===== src/rtl/mem_port_arbiter_pkg.sv =====
// Shared constants for the CPU/DMA memory port arbiter: state encoding, owner codes, default bus widths.
// Latency: n/a (constants only).
// Backpressure: n/a.
package mem_port_arbiter_pkg;

    // Default widths shared by the controller, datapath and memory macro
    localparam int DEF_ADDR_W = 16;
    localparam int DEF_DATA_W = 16;

    // Arbiter state encoding (legacy-compatible constants)
    localparam logic [1:0] IDLE  = 2'd0;
    localparam logic [1:0] ISSUE = 2'd1;
    localparam logic [1:0] WAIT  = 2'd2;
    localparam logic [1:0] DONE  = 2'd3;

    // Grant owner codes
    localparam logic OWN_CPU = 1'b0;
    localparam logic OWN_DMA = 1'b1;

    // Counter widths: latency counter holds MEM_LAT directly (up to 8),
    // starve counter holds MAX_WAIT (up to 15)
    localparam int LAT_CNT_W = 4;
    localparam int STARVE_W  = 4;

    // Saturating increment used by the starvation guard
    function automatic logic [STARVE_W-1:0] sat_inc(input logic [STARVE_W-1:0] val,
                                                    input logic [STARVE_W-1:0] lim);
        return (val >= lim) ? lim : val + 1'b1;
    endfunction

endpackage


===== src/rtl/mem_port_arbiter.sv =====
// Shares one single-port synchronous memory between a CPU port (fixed priority) and a DMA port (starvation-guarded).
// Latency: request in IDLE cycle 0 -> mem_en cycle 1 -> WAIT for MEM_LAT cycles -> ack in cycle MEM_LAT+2; one access per MEM_LAT+3 cycles.
// Backpressure: req is held until its one-cycle ack; requests arriving while busy wait for the next IDLE cycle.
//
// Ports:
//   clock, reset_n                   : clock (rising edge), asynchronous active-low reset
//   cpu_req/we/addr/wdata -> cpu_ack/rdata : CPU request set and its completion pulse / registered read data
//   dma_req/we/addr/wdata -> dma_ack/rdata : DMA request set, same meaning as the CPU set
//   mem_en/we/addr/wdata, mem_rdata  : memory macro interface (rdata valid MEM_LAT cycles after mem_en)
//   busy, owner                      : high in ISSUE/WAIT/DONE; current/last grant (0 = CPU, 1 = DMA)
module mem_port_arbiter
    import mem_port_arbiter_pkg::*;
#(
    parameter int ADDR_W   = DEF_ADDR_W,
    parameter int DATA_W   = DEF_DATA_W,
    parameter int MEM_LAT  = 1,
    parameter int MAX_WAIT = 4
) (
    input  logic              clock,
    input  logic              reset_n,

    input  logic              cpu_req,
    input  logic              cpu_we,
    input  logic [ADDR_W-1:0] cpu_addr,
    input  logic [DATA_W-1:0] cpu_wdata,
    output logic              cpu_ack,
    output logic [DATA_W-1:0] cpu_rdata,

    input  logic              dma_req,
    input  logic              dma_we,
    input  logic [ADDR_W-1:0] dma_addr,
    input  logic [DATA_W-1:0] dma_wdata,
    output logic              dma_ack,
    output logic [DATA_W-1:0] dma_rdata,

    output logic              mem_en,
    output logic              mem_we,
    output logic [ADDR_W-1:0] mem_addr,
    output logic [DATA_W-1:0] mem_wdata,
    input  logic [DATA_W-1:0] mem_rdata,

    output logic              busy,
    output logic              owner
);

    localparam logic [LAT_CNT_W-1:0] LAT_LOAD  = LAT_CNT_W'(MEM_LAT);
    localparam logic [STARVE_W-1:0]  STARVE_LIM = STARVE_W'(MAX_WAIT);

    logic [1:0]           state;
    logic [LAT_CNT_W-1:0] lat_cnt;
    logic [STARVE_W-1:0]  starve_cnt;

    logic any_req;
    logic grant_dma;

    // DMA wins when it is alone, or when it has lost MAX_WAIT contested rounds in a row
    assign any_req   = cpu_req | dma_req;
    assign grant_dma = dma_req & (~cpu_req | (starve_cnt == STARVE_LIM));

    always_ff @(posedge clock or negedge reset_n) begin
        if (!reset_n) begin
            state      <= IDLE;
            lat_cnt    <= '0;
            starve_cnt <= '0;
            mem_en     <= 1'b0;
            mem_we     <= 1'b0;
            mem_addr   <= '0;
            mem_wdata  <= '0;
            cpu_ack    <= 1'b0;
            dma_ack    <= 1'b0;
            cpu_rdata  <= '0;
            dma_rdata  <= '0;
            busy       <= 1'b0;
            owner      <= OWN_CPU;
        end else begin
            // Strobes are single-cycle; they are only raised on the state transitions below
            mem_en  <= 1'b0;
            cpu_ack <= 1'b0;
            dma_ack <= 1'b0;

            case (state)
                IDLE: begin
                    if (any_req) begin
                        state  <= ISSUE;
                        busy   <= 1'b1;
                        mem_en <= 1'b1;
                        if (grant_dma) begin
                            owner      <= OWN_DMA;
                            mem_we     <= dma_we;
                            mem_addr   <= dma_addr;
                            mem_wdata  <= dma_wdata;
                            starve_cnt <= '0;
                        end else begin
                            owner     <= OWN_CPU;
                            mem_we    <= cpu_we;
                            mem_addr  <= cpu_addr;
                            mem_wdata <= cpu_wdata;
                            // Only a contested CPU win counts against the DMA port
                            if (dma_req) begin
                                starve_cnt <= sat_inc(starve_cnt, STARVE_LIM);
                            end
                        end
                    end
                end

                ISSUE: begin
                    lat_cnt <= LAT_LOAD;
                    state   <= WAIT;
                end

                WAIT: begin
                    lat_cnt <= lat_cnt - 1'b1;
                    // lat_cnt == 1 marks the cycle in which mem_rdata is valid
                    if (lat_cnt == LAT_CNT_W'(1)) begin
                        state <= DONE;
                        if (owner == OWN_DMA) begin
                            dma_ack <= 1'b1;
                            if (!mem_we) begin
                                dma_rdata <= mem_rdata;
                            end
                        end else begin
                            cpu_ack <= 1'b1;
                            if (!mem_we) begin
                                cpu_rdata <= mem_rdata;
                            end
                        end
                    end
                end

                DONE: begin
                    state <= IDLE;
                    busy  <= 1'b0;
                end

                default: begin
                    state <= IDLE;
                    busy  <= 1'b0;
                end
            endcase
        end
    end

endmodule


===== config.mk =====
export PLATFORM = asap7
export DESIGN_NAME = mem_port_arbiter
export DESIGN_NICKNAME = d
export VERILOG_FILES = /design/src/rtl/mem_port_arbiter_pkg.sv /design/src/rtl/mem_port_arbiter.sv
export SDC_FILE = /design/constraint.sdc
export NUM_CORES = 1
export LEC_CHECK = 0
export BUFFER_PORTS_ARGS = -buffer_cell BUFx2_ASAP7_75t_R
export CELL_PAD_IN_SITES_DETAIL_PLACEMENT = 2
export CELL_PAD_IN_SITES_GLOBAL_PLACEMENT = 2
export CORE_AREA = 1.2 1.2 14.6 14.8
export CORNER = TC
export CTS_CLUSTER_SIZE = 8
export DETAILED_ROUTE_END_ITERATION = 10
export DIE_AREA = 0 0 15.8 16
export GPL_TIMING_DRIVEN = 0
export PLACE_DENSITY_LB_ADDON = 0.1
export SYNTH_ARGS = -nofsm -noshare
export SYNTH_HDL_FRONTEND = slang
export SYNTH_SLANG_ARGS = --single-unit

===== constraint.sdc =====
# times in ps, capacitances in fF
create_clock -name clock -period 560 [get_ports clock]
set_input_delay 56 -clock clock [delete_from_list [all_inputs] [get_ports clock]]
set_output_delay 56 -clock clock [all_outputs]
set_load 3 [all_outputs]

==> Flow_metrics.wiki, run 1 <==
{| class="wikitable"
! Metric !! Value
|-
| Multi-input logic area || 23.5 um^2
|-
| Synthesis warning total || 1
|-
| Required time of the critical path || 607 ps
|-
| Worst max-slew margin expressed relative to the limit || 0.586
|-
| Part of the total power dissipated in sequential elements || 0.354
|-
| Layout Cell Area excl Fill || 81.1 um^2
|-
| Depth of the worst register-to-register path || 6
|-
| Number of cells in the finished layout apart from fillers || 777
|-
| Main combinational cell family by area after synthesis || compound AO/OA/AOI/OAI gates
|-
| Total die area || 253 um^2
|-
| Dominant cells by area after synthesis || DFFASRHQNx1 49%, AOI221x1 11%, INVx1 8.1%
|-
| Worst hold path class || primary input to asynchronous set/reset pin
|-
| Global-route wire length before repair || 2680 um
|-
| Adder-Cell Fraction of Synth Area || 0
|-
| DRT Pass-1 Iters || 4
|-
| Clock root cell || BUFx4
|-
| Height of the chip || 16 um
|-
| Site row count || 49
|-
| Placement-stage worst setup slack || 298 ps
|-
| # nets final || 760
|-
| Gp weighted congestion || 0.553
|-
| Average detailed-routed wire length per instance || 2.26 um
|-
| Final Hold Viols || 0
|-
| Cell with the most instances after synthesis || INVx1
|-
| Clock tree sinks || 79
|-
| Skew final || 4.59 ps
|-
| Post-synthesis register bit count || 79
|-
| Number of primary I/O pins || 156
|-
| Average cell area after synthesis || 0.143 um^2
|-
| Post-detailed-route DRC marker count || 0
|-
| Die outline width || 15.8 um
|-
| Area of the core region || 176 um^2
|-
| Maximum number of buffers from clock root to sink || 2
|-
| Leading area contributor after synthesis || DFFASRHQNx1
|-
| Fmax || 3680 MHz
|-
| Via count of the first global-routing pass || 5040
|-
| Compound-Gate Fraction of Synth Area || 0.195
|-
| Xor and xnor fraction of the mapped netlist area || 0.00262
|-
| RSZ-0062 raised after global routing || false
|-
| Total detailed-routing wirelength || 1750 um
|-
| Post-route setup slack || 288 ps
|-
| Count of mapped cells out of synthesis || 429
|-
| Ratio of cells with drive above 1 in the final layout || 0.364
|-
| Placed cell areas || 79.3 um^2
|-
| Slew at the pin with the worst max-slew slack || 133 ps
|-
| Most repeated library cell on the critical path || BUFx6f
|-
| Worst R2R Setup Slack || 288 ps
|-
| Highest fanout seen on the critical path || 10
|-
| Pwr/cell area || 10600 mW/mm^2
|-
| Iteration-0 DRC count of the detailed router || 83
|-
| Number of gates resized after CTS || 0
|-
| Synth cell types || 28
|-
| Fraction of the mapped netlist area in simple logic gates || 0.186
|-
| Detailed-placement wirelength estimate || 1370 um
|-
| Layout Area Growth over Synthesis || 32.3%
|-
| Clock insertion delay at the later pin of the skew report || 64 ps
|-
| Arrival @ worst endpoint || 318 ps
|-
| Async set-or-reset flop fraction in the synthesized netlist || 1.00
|-
| Clock share of power || 0.129
|-
| Sw Ratio || 0.418
|-
| Cell-internal power || 501 uW
|-
| Result of the run || complete, no violations
|-
| R2r startpoint || state[0]
|-
| Proportion of netlist area held by the largest area contributor || 0.489
|-
| Routed vias || 4917
|-
| Starting density of the core || 0.347
|-
| Largest vdd supply drop || 0.00193 V
|-
| Peak per-stage delay on the critical path || 64 ps
|-
| Final worst-path cycle share || 0.485
|-
| Share of the yosys chip area belonging to registers || 0.489
|-
| Max-cap violations || 0
|-
| Count of antenna diodes in the layout || 0
|-
| Number of H-tree branching levels || 3
|-
| IO buf count || 155
|-
| Top cell types by occurrence after synthesis || 113 x INVx1, 79 x DFFASRHQNx1, 35 x AND3x1, 35 x AND4x1
|-
| CP delay by family, top || simple AND/OR/NAND/NOR gates
|-
| Comb power frac || 0.517
|-
| Global-route usage over all layers || 0.0839
|-
| Endpoint type of the worst setup path || flip-flop
|-
| Cells along the critical path || BUFx6f > AND2x2 > AND5x2 > BUFx6f > AND3x1 > AO21x2
|-
| Shortest clock period the worst path allows after layout || 272 ps
|-
| Kind of critical path || flip-flop to flip-flop
|-
| Post-CTS Repair Setup Buffers || 0
|-
| Post-DRT Antenna Nets || 0
|-
| Max stage delay cell, worst path || AND5x2
|-
| P_leak || 53.1 nW
|-
| Number of vias per cell after detailed routing || 6.33
|-
| Net Sw Power || 360 uW
|-
| Primary flip-flop cell chosen by synthesis mapping || DFFASRHQNx1
|-
| Count of fill cells added during filler insertion || 1221
|-
| Cts bufs inserted || 9
|-
| Post-Route Setup TNS || 0 ps
|-
| Number of placed instances with taps included || 761
|-
| Final Max Tran Viols || 0
|-
| CTS tree || done
|-
| Number of buffers and inverters on the critical path || 2
|-
| Number of endpoints failing setup at the final stage || 0
|-
| Clock-pin slew on the worst setup and hold paths || 25 ps
|-
| Total grt overflow || 0
|-
| Post-synthesis cell area || 61.3 um^2
|-
| Startpoint type of the worst setup path || flip-flop
|-
| Sequential cell area || 29.9 um^2
|-
| Maximum number of pins on one net before global-route repair || 42
|-
| Reg2Reg Capture Point || dma_rdata[9]
|-
| CTS Hold Buffers Added || 0
|}
==> state kept, by name (all words and copies together), names as in the netlist <==
| register | count |
|---|---|
| mem_en | 1 |
| mem_we | 1 |
| dma_ack | 1 |
| state | 2 |
| busy | 1 |
| mem_wdata | 16 |
| owner | 1 |
| cpu_rdata | 16 |
| starve_cnt | 3 |
| dma_rdata | 16 |
| cpu_ack | 1 |
| lat_cnt | 4 |
| mem_addr | 16 |
==> worst max-delay path by stage <==
stage,slack [ps],from,depth (start not counted),end
finish,288,state[0],6,dma_rdata[9]
global route,281,state[0],6,cpu_rdata[14]
CTS,291,state[0],6,dma_rdata[9]
detailed placement,298,state[0],6,dma_rdata[9]
global placement,300,state[0],6,dma_rdata[13]
floorplan,314,state[0],6,dma_rdata[0]
==> kinds of logic (layout without fill, tap and decap cells) <==
logic type / Yosys count / after routing
AOI/OAI and AO/OA: 84 / 84
xor gates and xnor gates: 1 / 1
buffers and inverters: 144 / 316
DFF: 79 / 79
other: 1 / 79
and+or+nand+nor: 120 / 120
==> power by group through the flow <==
| stage | combinational (mW) | sequential (mW) | clock (mW) |
|---|---|---|---|
| 2_1_floorplan | 0.321 | 0.302 | 0 |
| 3_3_place_gp | 0.443 | 0.309 | 0 |
| 3_5_place_dp | 0.450 | 0.310 | 0 |
| 4_1_cts | 0.451 | 0.305 | 0.112 |
| 5_1_grt | 0.470 | 0.310 | 0.118 |
| 6_report | 0.445 | 0.305 | 0.111 |
==> layer usage <==
layer,share of wire,routed length [um],up-vias,GRT usage
M5,0.066,116,0,0.0425
M3,0.46,815,278,0.160
M1,-,-,1823,-
M2,0.39,682,2711,0.184
M6,0,0,0,0
M4,0.079,138,105,0.0246
M7,0,0,-,0
==> stage by stage <==
step | utilization | hold WS [ps] | power, mW
floorplan | - | 34.8 | 0.623
global placement | 0.447 | 65.5 | 0.752
detailed placement | 0.449 | 65.1 | 0.759
CTS | 0.459 | 3.42 | 0.869
global route | 0.459 | 1.72 | 0.898
finish | 0.459 | 4.15 | 0.861
==> final cells by class <==
type                    instances  area share
clock inverters                 2     0.00180
flip-flops and latches         79       0.369
inverters                     115      0.0626
multi-input cells             205       0.290
clock buffers                  14      0.0200
repair buffers                156       0.145
plain buffers                  29      0.0336
well taps                      98      0.0352
tie cells                      79      0.0426
==> placed cells by master, fill, tap and decap left out, drive strengths merged <==
cell type	n
AND2	8
AO22	2
OR2	2
NAND2	5
DFFASRHQN	79
OA211	1
TIEHI	79
AOI221	33
OAI21	1
OA21	2
BUF	199
AND4	35
NOR2	33
AO32	2
OR3	1
INV	117
XOR2	1
AND5	1
AO31	1
AND3	35
AO21	42
(Power assumes the default switching activity.)
==> run 2, diff against run 1 <==
CORE_AREA = 1.2 1.2 15.6 15.8   (was 1.2 1.2 14.6 14.8)
DIE_AREA = 0 0 16.8 17   (was 0 0 15.8 16)
clock period = 220 ps   (was 560 ps; I/O delays follow)
==> run 2 against run 1 <==
  * The run now ends with negative setup slack unresolved
  * Fmax is 8.6% higher
  * Combinational power grew to 3.2 times the previous value
  * Power grew to 2.9 times the previous value
  * Cell area is 15% higher
  * Routed wire length is 15% higher
  * Global-route usage is 0.11 points higher
  * Critical endpoint is now dma_rdata[14]
  * Largest cell class unchanged
==> Flow_metrics.wiki, run 2 (same netlist as run 1, synthesis figures left out) <==
{| class="wikitable"
! Metric !! Value
|-
| Result of the run || complete, but fails checks
|-
| Violations in the final reports || negative setup slack
|-
| Post-route setup slack || -30.2 ps (-318 ps)
|-
| Maximum number of buffers from clock root to sink || 2 (unchanged)
|-
| Routed vias || 5573 (+13%)
|-
| Final worst-path cycle share || 1.14 (+0.652)
|-
| Number of H-tree branching levels || 3 (unchanged)
|-
| Total detailed-routing wirelength || 2020 um (+15%)
|-
| Number of buffers and inverters on the critical path || 3 (+1)
|-
| Average detailed-routed wire length per instance || 2.24 um (-0.93%)
|-
| P_leak || 69.4 nW (+31%)
|-
| Fmax || 4000 MHz (+8.6%)
|-
| Worst hold path class || primary input to flip-flop
|-
| # nets final || 879 (+16%)
|-
| Iteration-0 DRC count of the detailed router || 57 (-31%)
|-
| Die outline width || 16.8 um (+6.3%)
|-
| Post-detailed-route DRC marker count || 0 (unchanged)
|-
| Kind of critical path || flip-flop to flip-flop
|-
| Clock insertion delay at the later pin of the skew report || 64 ps (about the same)
|-
| Final Hold Viols || 0 (unchanged)
|-
| Pwr/cell area || 26400 mW/mm^2 (+150%)
|-
| IO buf count || 155 (unchanged)
|-
| Worst max-slew margin expressed relative to the limit || 0.448 (-0.138)
|-
| Total grt overflow || 0 (unchanged)
|-
| Clock root cell || BUFx4
|-
| Ratio of cells with drive above 1 in the final layout || 0.470 (+0.106)
|-
| Post-DRT Antenna Nets || 0 (unchanged)
|-
| Peak per-stage delay on the critical path || 65 ps (about the same)
|-
| Clock tree sinks || 79 (unchanged)
|-
| Required time of the critical path || 266 ps (-341 ps)
|-
| Cts bufs inserted || 9 (unchanged)
|-
| Area of the core region || 205 um^2 (+16%)
|-
| CTS tree || done
|-
| Fraction of the core area covered by cells at the end of the flow || 0.457 (-0.00244)
|-
| Layout Cell Area excl Fill || 93.6 um^2 (+15%)
|-
| DRT Pass-1 Iters || 4 (unchanged)
|-
| Highest fanout seen on the critical path || 6 (-4)
|-
| Largest vdd supply drop || 0.00483 V (+150%)
|-
| Layout Area Growth over Synthesis || 52.7%
|-
| Clock-pin slew on the worst setup and hold paths || 25 ps (about the same)
|-
| Most repeated library cell on the critical path || BUFx6f
|-
| Starting density of the core || 0.299 (-0.0480)
|-
| Slew at the pin with the worst max-slew slack || 177 ps (+44.3 ps)
|-
| Site row count || 53 (+8.2%)
|-
| Detailed-placement wirelength estimate || 1370 um (+0.50%)
|-
| Arrival @ worst endpoint || 296 ps (-22 ps)
|-
| Shortest clock period the worst path allows after layout || 250 ps (-21.6 ps)
|-
| Height of the chip || 17 um (+6.3%)
|-
| Endpoint type of the worst setup path || flip-flop
|-
| Depth of the worst register-to-register path || 7 (+1)
|-
| Cells along the critical path || BUFx6f > AND2x4 > AND5x2 > BUFx6f > NAND2x2 > BUFx6f > AO21x2
|-
| Instance count on the critical path || 7 (+1)
|-
| Global-route usage over all layers || 0.0850 (+0.00114)
|-
| Number of vias per cell after detailed routing || 6.18 (-2.4%)
|-
| Most common cell after layout, fill and taps aside || BUFx2
|-
| Final Max Tran Viols || 0 (unchanged)
|-
| Number of primary I/O pins || 156 (unchanged)
|-
| Hold path depth || 4
|-
| Via count of the first global-routing pass || 5715 (+13%)
|-
| Commonest cells after routing, fill and taps aside || 251 x BUFx2, 113 x INVx1, 79 x DFFASRHQNx1, 79 x TIEHIx1, 35 x AND4x1
|-
| Maximum number of pins on one net before global-route repair || 42 (unchanged)
|-
| CP delay by family, top || buffers and inverters
|-
| Max-cap violations || 0 (unchanged)
|-
| Max stage delay cell, worst path || DFFASRHQNx1
|-
| Count of antenna diodes in the layout || 0 (unchanged)
|-
| Global-route wire length before repair || 3040 um (+13%)
|-
| Startpoint type of the worst setup path || flip-flop
|-
| RSZ-0062 raised after global routing || true
|-
| Gp weighted congestion || 0.540 (-2.3%)
|-
| Placed cell areas || 80.0 um^2 (+0.81%)
|-
| Number of endpoints failing setup at the final stage || 71 (+71)
|-
| Total die area || 286 um^2 (+13%)
|-
| Skew final || 4.53 ps (-0.0687 ps)
|}
## run 2: worst register-to-register path, delay by kind of cell (launching register included)
| kind | cells | stage delay, ps |
|---|---|---|
| AO/OA/AOI/OAI | 1 | 22 |
| buffers and inverters | 3 | 77 |
| flip-flops | 1 | 65 |
| AND/OR/NAND/NOR | 3 | 71 |
## run 2: final timing paths
path	startpoint	to	slack, ps
max	state[0]	dma_rdata[14]	-30
min	cpu_wdata[8]	mem_wdata[8]	2
max reg2reg	state[0]	dma_rdata[14]	-30
min reg2reg	mem_addr[3]	mem_addr[3]	65
max in group asynchronous	reset_n	mem_addr[15]	124
min in group asynchronous	reset_n	cpu_rdata[6]	15
## run 2: metrics by stage
step / cells / setup TNS (ps) / setup slack [ps] / total power, mW / hold WS (ps)
global route: 902 / -2010 / -37.0 / 2.57 / 0.113
global placement: 768 / -1758 / -34.7 / 1.94 / 51.9
finish: 902 / -1356 / -30.2 / 2.47 / 2.50
floorplan: 507 / -653 / -19.3 / 1.61 / 0.837
detailed placement: 769 / -1872 / -36.8 / 1.95 / 42.9
CTS: 899 / -1490 / -33.9 / 2.45 / 0.367
## run 2: cell type report
cell class	instances	area [um^2]
sequential	79	29.9
clock inverter	3	0.233
inverter	115	5.12
timing repair buffer	275	22.3
fill	1398	111
clock buffer	11	1.27
tie	79	3.46
buffer	28	3.69
multi-input combinational	206	24.5
tap	106	3.09
## run 2: metal layers
layer / part of all wire / global-route usage / routed length [um] / up-vias
M7: 0 / 0 / 0 / -
M6: 0 / 0 / 0 / 0
M5: 0.054 / 0.0320 / 108 / 0
M4: 0.062 / 0.0226 / 125 / 106
M3: 0.48 / 0.175 / 970 / 291
M2: 0.40 / 0.185 / 811 / 3113
M1: - / - / - / 2063
## run 2: timing repair
action                                 4_1_cts  5_1_grt
setup buffers                               20        3
gates resized for setup                     54       10
endpoints found under the hold margin      104        0
setup endpoints to repair                   70       72
cloned                                       9        0
pin swaps                                   25       22
hold buffers                                88        0
## run 2: power breakdown
part / leakage (nW) / total (mW) / switching [mW] / internal [mW]
logic: 54.0 / 1.44 / 0.749 / 0.686
clock network: 1.81 / 0.259 / 0.149 / 0.110
registers: 13.7 / 0.778 / 0.109 / 0.669
total: 69.4 / 2.47 / 1.01 / 1.47
==> run 3, diff against run 2 <==
CORE_AREA = 1 1 15.4 15.6   (was 1.2 1.2 15.6 15.8)
DIE_AREA = 0 0 16.4 16.6   (was 0 0 16.8 17)
==> run 3 against run 2 <==
  * The flow still finishes with violations (negative setup slack)
  * Critical path type unchanged
  * Power fell by 3.5%
  * Cell count fell by 0.44%
  * Die area fell by 4.7%
  * Sequential power barely moved
  * Routed wire length fell by 4.2%
  * Clock-buffer cell count rose by 1
  * Worst setup slack improved by 6.4 ps
  * Fmax rose by 2.6%
  * Combinational power fell by 8%
  * Sequential share of layout area rose by 0.64 points
  * Flip-flop and latch count did not move
==> Flow_metrics.wiki, run 3 (same netlist as run 1, synthesis figures left out) <==
{| class="wikitable"
! Metric !! Value
|-
| R2r startpoint || state[1]
|-
| Total grt overflow || 0 (unchanged)
|-
| Hold path depth || 4 (unchanged)
|-
| Global-route usage over all layers || 0.0865 (+0.00151)
|-
| CP delay by family, top || buffers and inverters
|-
| Required time of the critical path || 267 ps (+2 ps)
|-
| Iteration-0 DRC count of the detailed router || 121 (+110%)
|-
| Detailed-placement wirelength estimate || 1340 um (-2.2%)
|-
| Endpoint type of the worst setup path || flip-flop
|-
| Die outline width || 16.4 um (-2.4%)
|-
| Shortest clock period the worst path allows after layout || 244 ps (-6.37 ps)
|-
| Post-detailed-route DRC marker count || 0 (unchanged)
|-
| Post-DRT Antenna Nets || 0 (unchanged)
|-
| End point of the critical path || owner
|-
| Maximum number of buffers from clock root to sink || 2 (unchanged)
|-
| DRT Pass-1 Iters || 4 (unchanged)
|-
| Routed vias || 5404 (-3.0%)
|-
| Layout Area Growth over Synthesis || 49.7%
|-
| Worst hold path class || primary input to flip-flop
|-
| Area of the core region || 206 um^2 (+0.38%)
|-
| Height of the chip || 16.6 um (-2.4%)
|-
| Instance count on the critical path || 7 (unchanged)
|-
| Cells along the critical path || BUFx6f > AND2x4 > OAI21x1 > INVx3 > BUFx6f > AND3x1 > AO21x1
|-
| Via count of the first global-routing pass || 5640 (-1.3%)
|-
| Design Power || 2.39 mW (-3.5%)
|-
| Starting density of the core || 0.298 (-0.00113)
|-
| Largest vdd supply drop || 0.00493 V (+2.1%)
|-
| Critical path origin || state[1]
|-
| Final Hold Viols || 0 (unchanged)
|-
| Maximum number of pins on one net before global-route repair || 41 (-2.4%)
|-
| Site row count || 53 (unchanged)
|-
| Peak per-stage delay on the critical path || 62 ps (-3 ps)
|-
| Average detailed-routed wire length per instance || 2.15 um (-3.7%)
|-
| Number of H-tree branching levels || 3 (unchanged)
|-
| Most common cell after layout, fill and taps aside || BUFx2
|-
| Gp weighted congestion || 0.545 (+0.89%)
|-
| Global-route wire length before repair || 2980 um (-1.7%)
|-
| Layout Cell Area excl Fill || 91.8 um^2 (-1.9%)
|-
| Highest fanout seen on the critical path || 8 (+2)
|-
| Depth of the worst register-to-register path || 7 (unchanged)
|-
| Final Max Tran Viols || 0 (unchanged)
|-
| Fraction of the core area covered by cells at the end of the flow || 0.446 (-0.0106)
|-
| Clock insertion delay at the later pin of the skew report || 65 ps (about the same)
|-
| Ratio of cells with drive above 1 in the final layout || 0.458 (-0.0115)
|-
| Reg2Reg Capture Point || owner
|-
| Placed cell areas || 80.0 um^2 (unchanged)
|-
| Count of antenna diodes in the layout || 0 (unchanged)
|-
| Startpoint type of the worst setup path || flip-flop
|-
| Fmax || 4100 MHz (+2.6%)
|-
| Number of primary I/O pins || 156 (unchanged)
|-
| Most repeated library cell on the critical path || BUFx6f
|-
| Commonest cells after routing, fill and taps aside || 252 x BUFx2, 111 x INVx1, 79 x DFFASRHQNx1, 79 x TIEHIx1, 35 x AND4x1
|-
| # nets final || 873 (-0.68%)
|-
| Skew final || 5.83 ps (+1.31 ps)
|-
| Count of fill cells added during filler insertion || 1409 (+0.79%)
|-
| Max-cap violations || 0 (unchanged)
|-
| Pwr/cell area || 26000 mW/mm^2 (-1.6%)
|-
| IO buf count || 155 (unchanged)
|-
| Result of the run || complete, but fails checks
|-
| RSZ-0062 raised after global routing || true
|-
| Cts bufs inserted || 9 (unchanged)
|-
| Kind of critical path || flip-flop to flip-flop
|-
| Slew at the pin with the worst max-slew slack || 196 ps (+19.7 ps)
|-
| Violations in the final reports || negative setup slack
|-
| Hold path start || dma_wdata[7]
|-
| Worst R2R Setup Slack || -24 ps (+6 ps)
|-
| Number of buffers and inverters on the critical path || 3 (unchanged)
|-
| Post-route setup slack || -23.9 ps (+6.37 ps)
|-
| Total die area || 272 um^2 (-4.7%)
|-
| Final worst-path cycle share || 1.11 (-0.0290)
|-
| Post-Route Setup TNS || -1258 ps (+97.9 ps)
|-
| P_leak || 66.2 nW (-4.7%)
|-
| Total detailed-routing wirelength || 1930 um (-4.2%)
|-
| Number of vias per cell after detailed routing || 6.02 (-2.6%)
|-
| Clock tree sinks || 79 (unchanged)
|-
| Clock root cell || BUFx4
|-
| Clock-pin slew on the worst setup and hold paths || 26 ps (about the same)
|-
| Max stage delay cell, worst path || DFFASRHQNx1
|-
| Number of endpoints failing setup at the final stage || 70 (-1.4%)
|-
| CTS tree || done
|-
| Worst max-slew margin expressed relative to the limit || 0.386 (-0.0615)
|-
| Hold WS || 3.39 ps (+0.892 ps)
|-
| Arrival @ worst endpoint || 291 ps (-5 ps)
|}
-- run 3: cell count changes in the layout (fill, tap and decap cells not counted), moves of 2 or more --
cell	delta
AND2x2	-2
AND2x4	+2
BUFx12f	-7
BUFx4f	+2
INVx1	-2
INVx2	+2
NOR2x1	+7
NOR2x2	-7
-- run 3: final cells by class --
class / instances / area [um^2] / area share
Clock buffer: 12 / 1.44 / 0.0157
Buffer: 29 / 3.32 / 0.0362
Timing Repair Buffer: 268 / 20.9 / 0.228
Multi-Input combinational cell: 206 / 24.1 / 0.262
Tap cell: 106 / 3.09 / 0.0337
Clock inverter: 4 / 0.335 / 0.00365
Inverter: 115 / 5.15 / 0.0561
Sequential cell: 79 / 29.9 / 0.326
Tie cell: 79 / 3.46 / 0.0377
-- run 3: per-layer routing --
layer | wire [um] | up-vias | track usage
M1 | - | 2053 | -
M4 | 130 | 99 | 0.0222
M5 | 93 | 0 | 0.0327
M6 | 0 | 0 | 0
M2 | 735 | 2976 | 0.186
M7 | 0 | - | 0
M3 | 972 | 276 | 0.180
-- run 3: worst min path at each step --
stage | to | slack, ps
after CTS | mem_addr[8] | 0.002
after global routing | mem_wdata[14] | -0.3
after detailed placement | cpu_rdata[15] | 47
final | mem_wdata[7] | 3
after global placement | mem_we | 52
after floorplan | busy | 0.8
-- run 3: what timing repair did --
action	in CTS	in global routing
resized for setup	38	5
hold endpoints to repair	106	4
hold buffers	86	4
setup endpoints to repair	70	74
gates cloned	6	1
setup buffers	13	4
pin swaps	18	9
-- run 3: report_power, final --
part           internal, mW  switching, mW
registers             0.669          0.113
clock network         0.128          0.155
logic                 0.610          0.713
total                  1.41          0.980
-- run 3: through the flow --
stage | instances | setup slack [ps]
global placement | 768 | -34.0
global route | 898 | -33.1
finish | 898 | -23.9
CTS | 890 | -28.5
detailed placement | 769 | -37.5
floorplan | 507 | -19.3
-- run 3: worst register-to-register path: stages (launching register included) --
cell	delay [ps]
DFFASRHQNx1	62
BUFx6f	23
AND2x4	21
OAI21x1	23
INVx3	29
BUFx6f	27
AND3x1	25
AO21x1	16
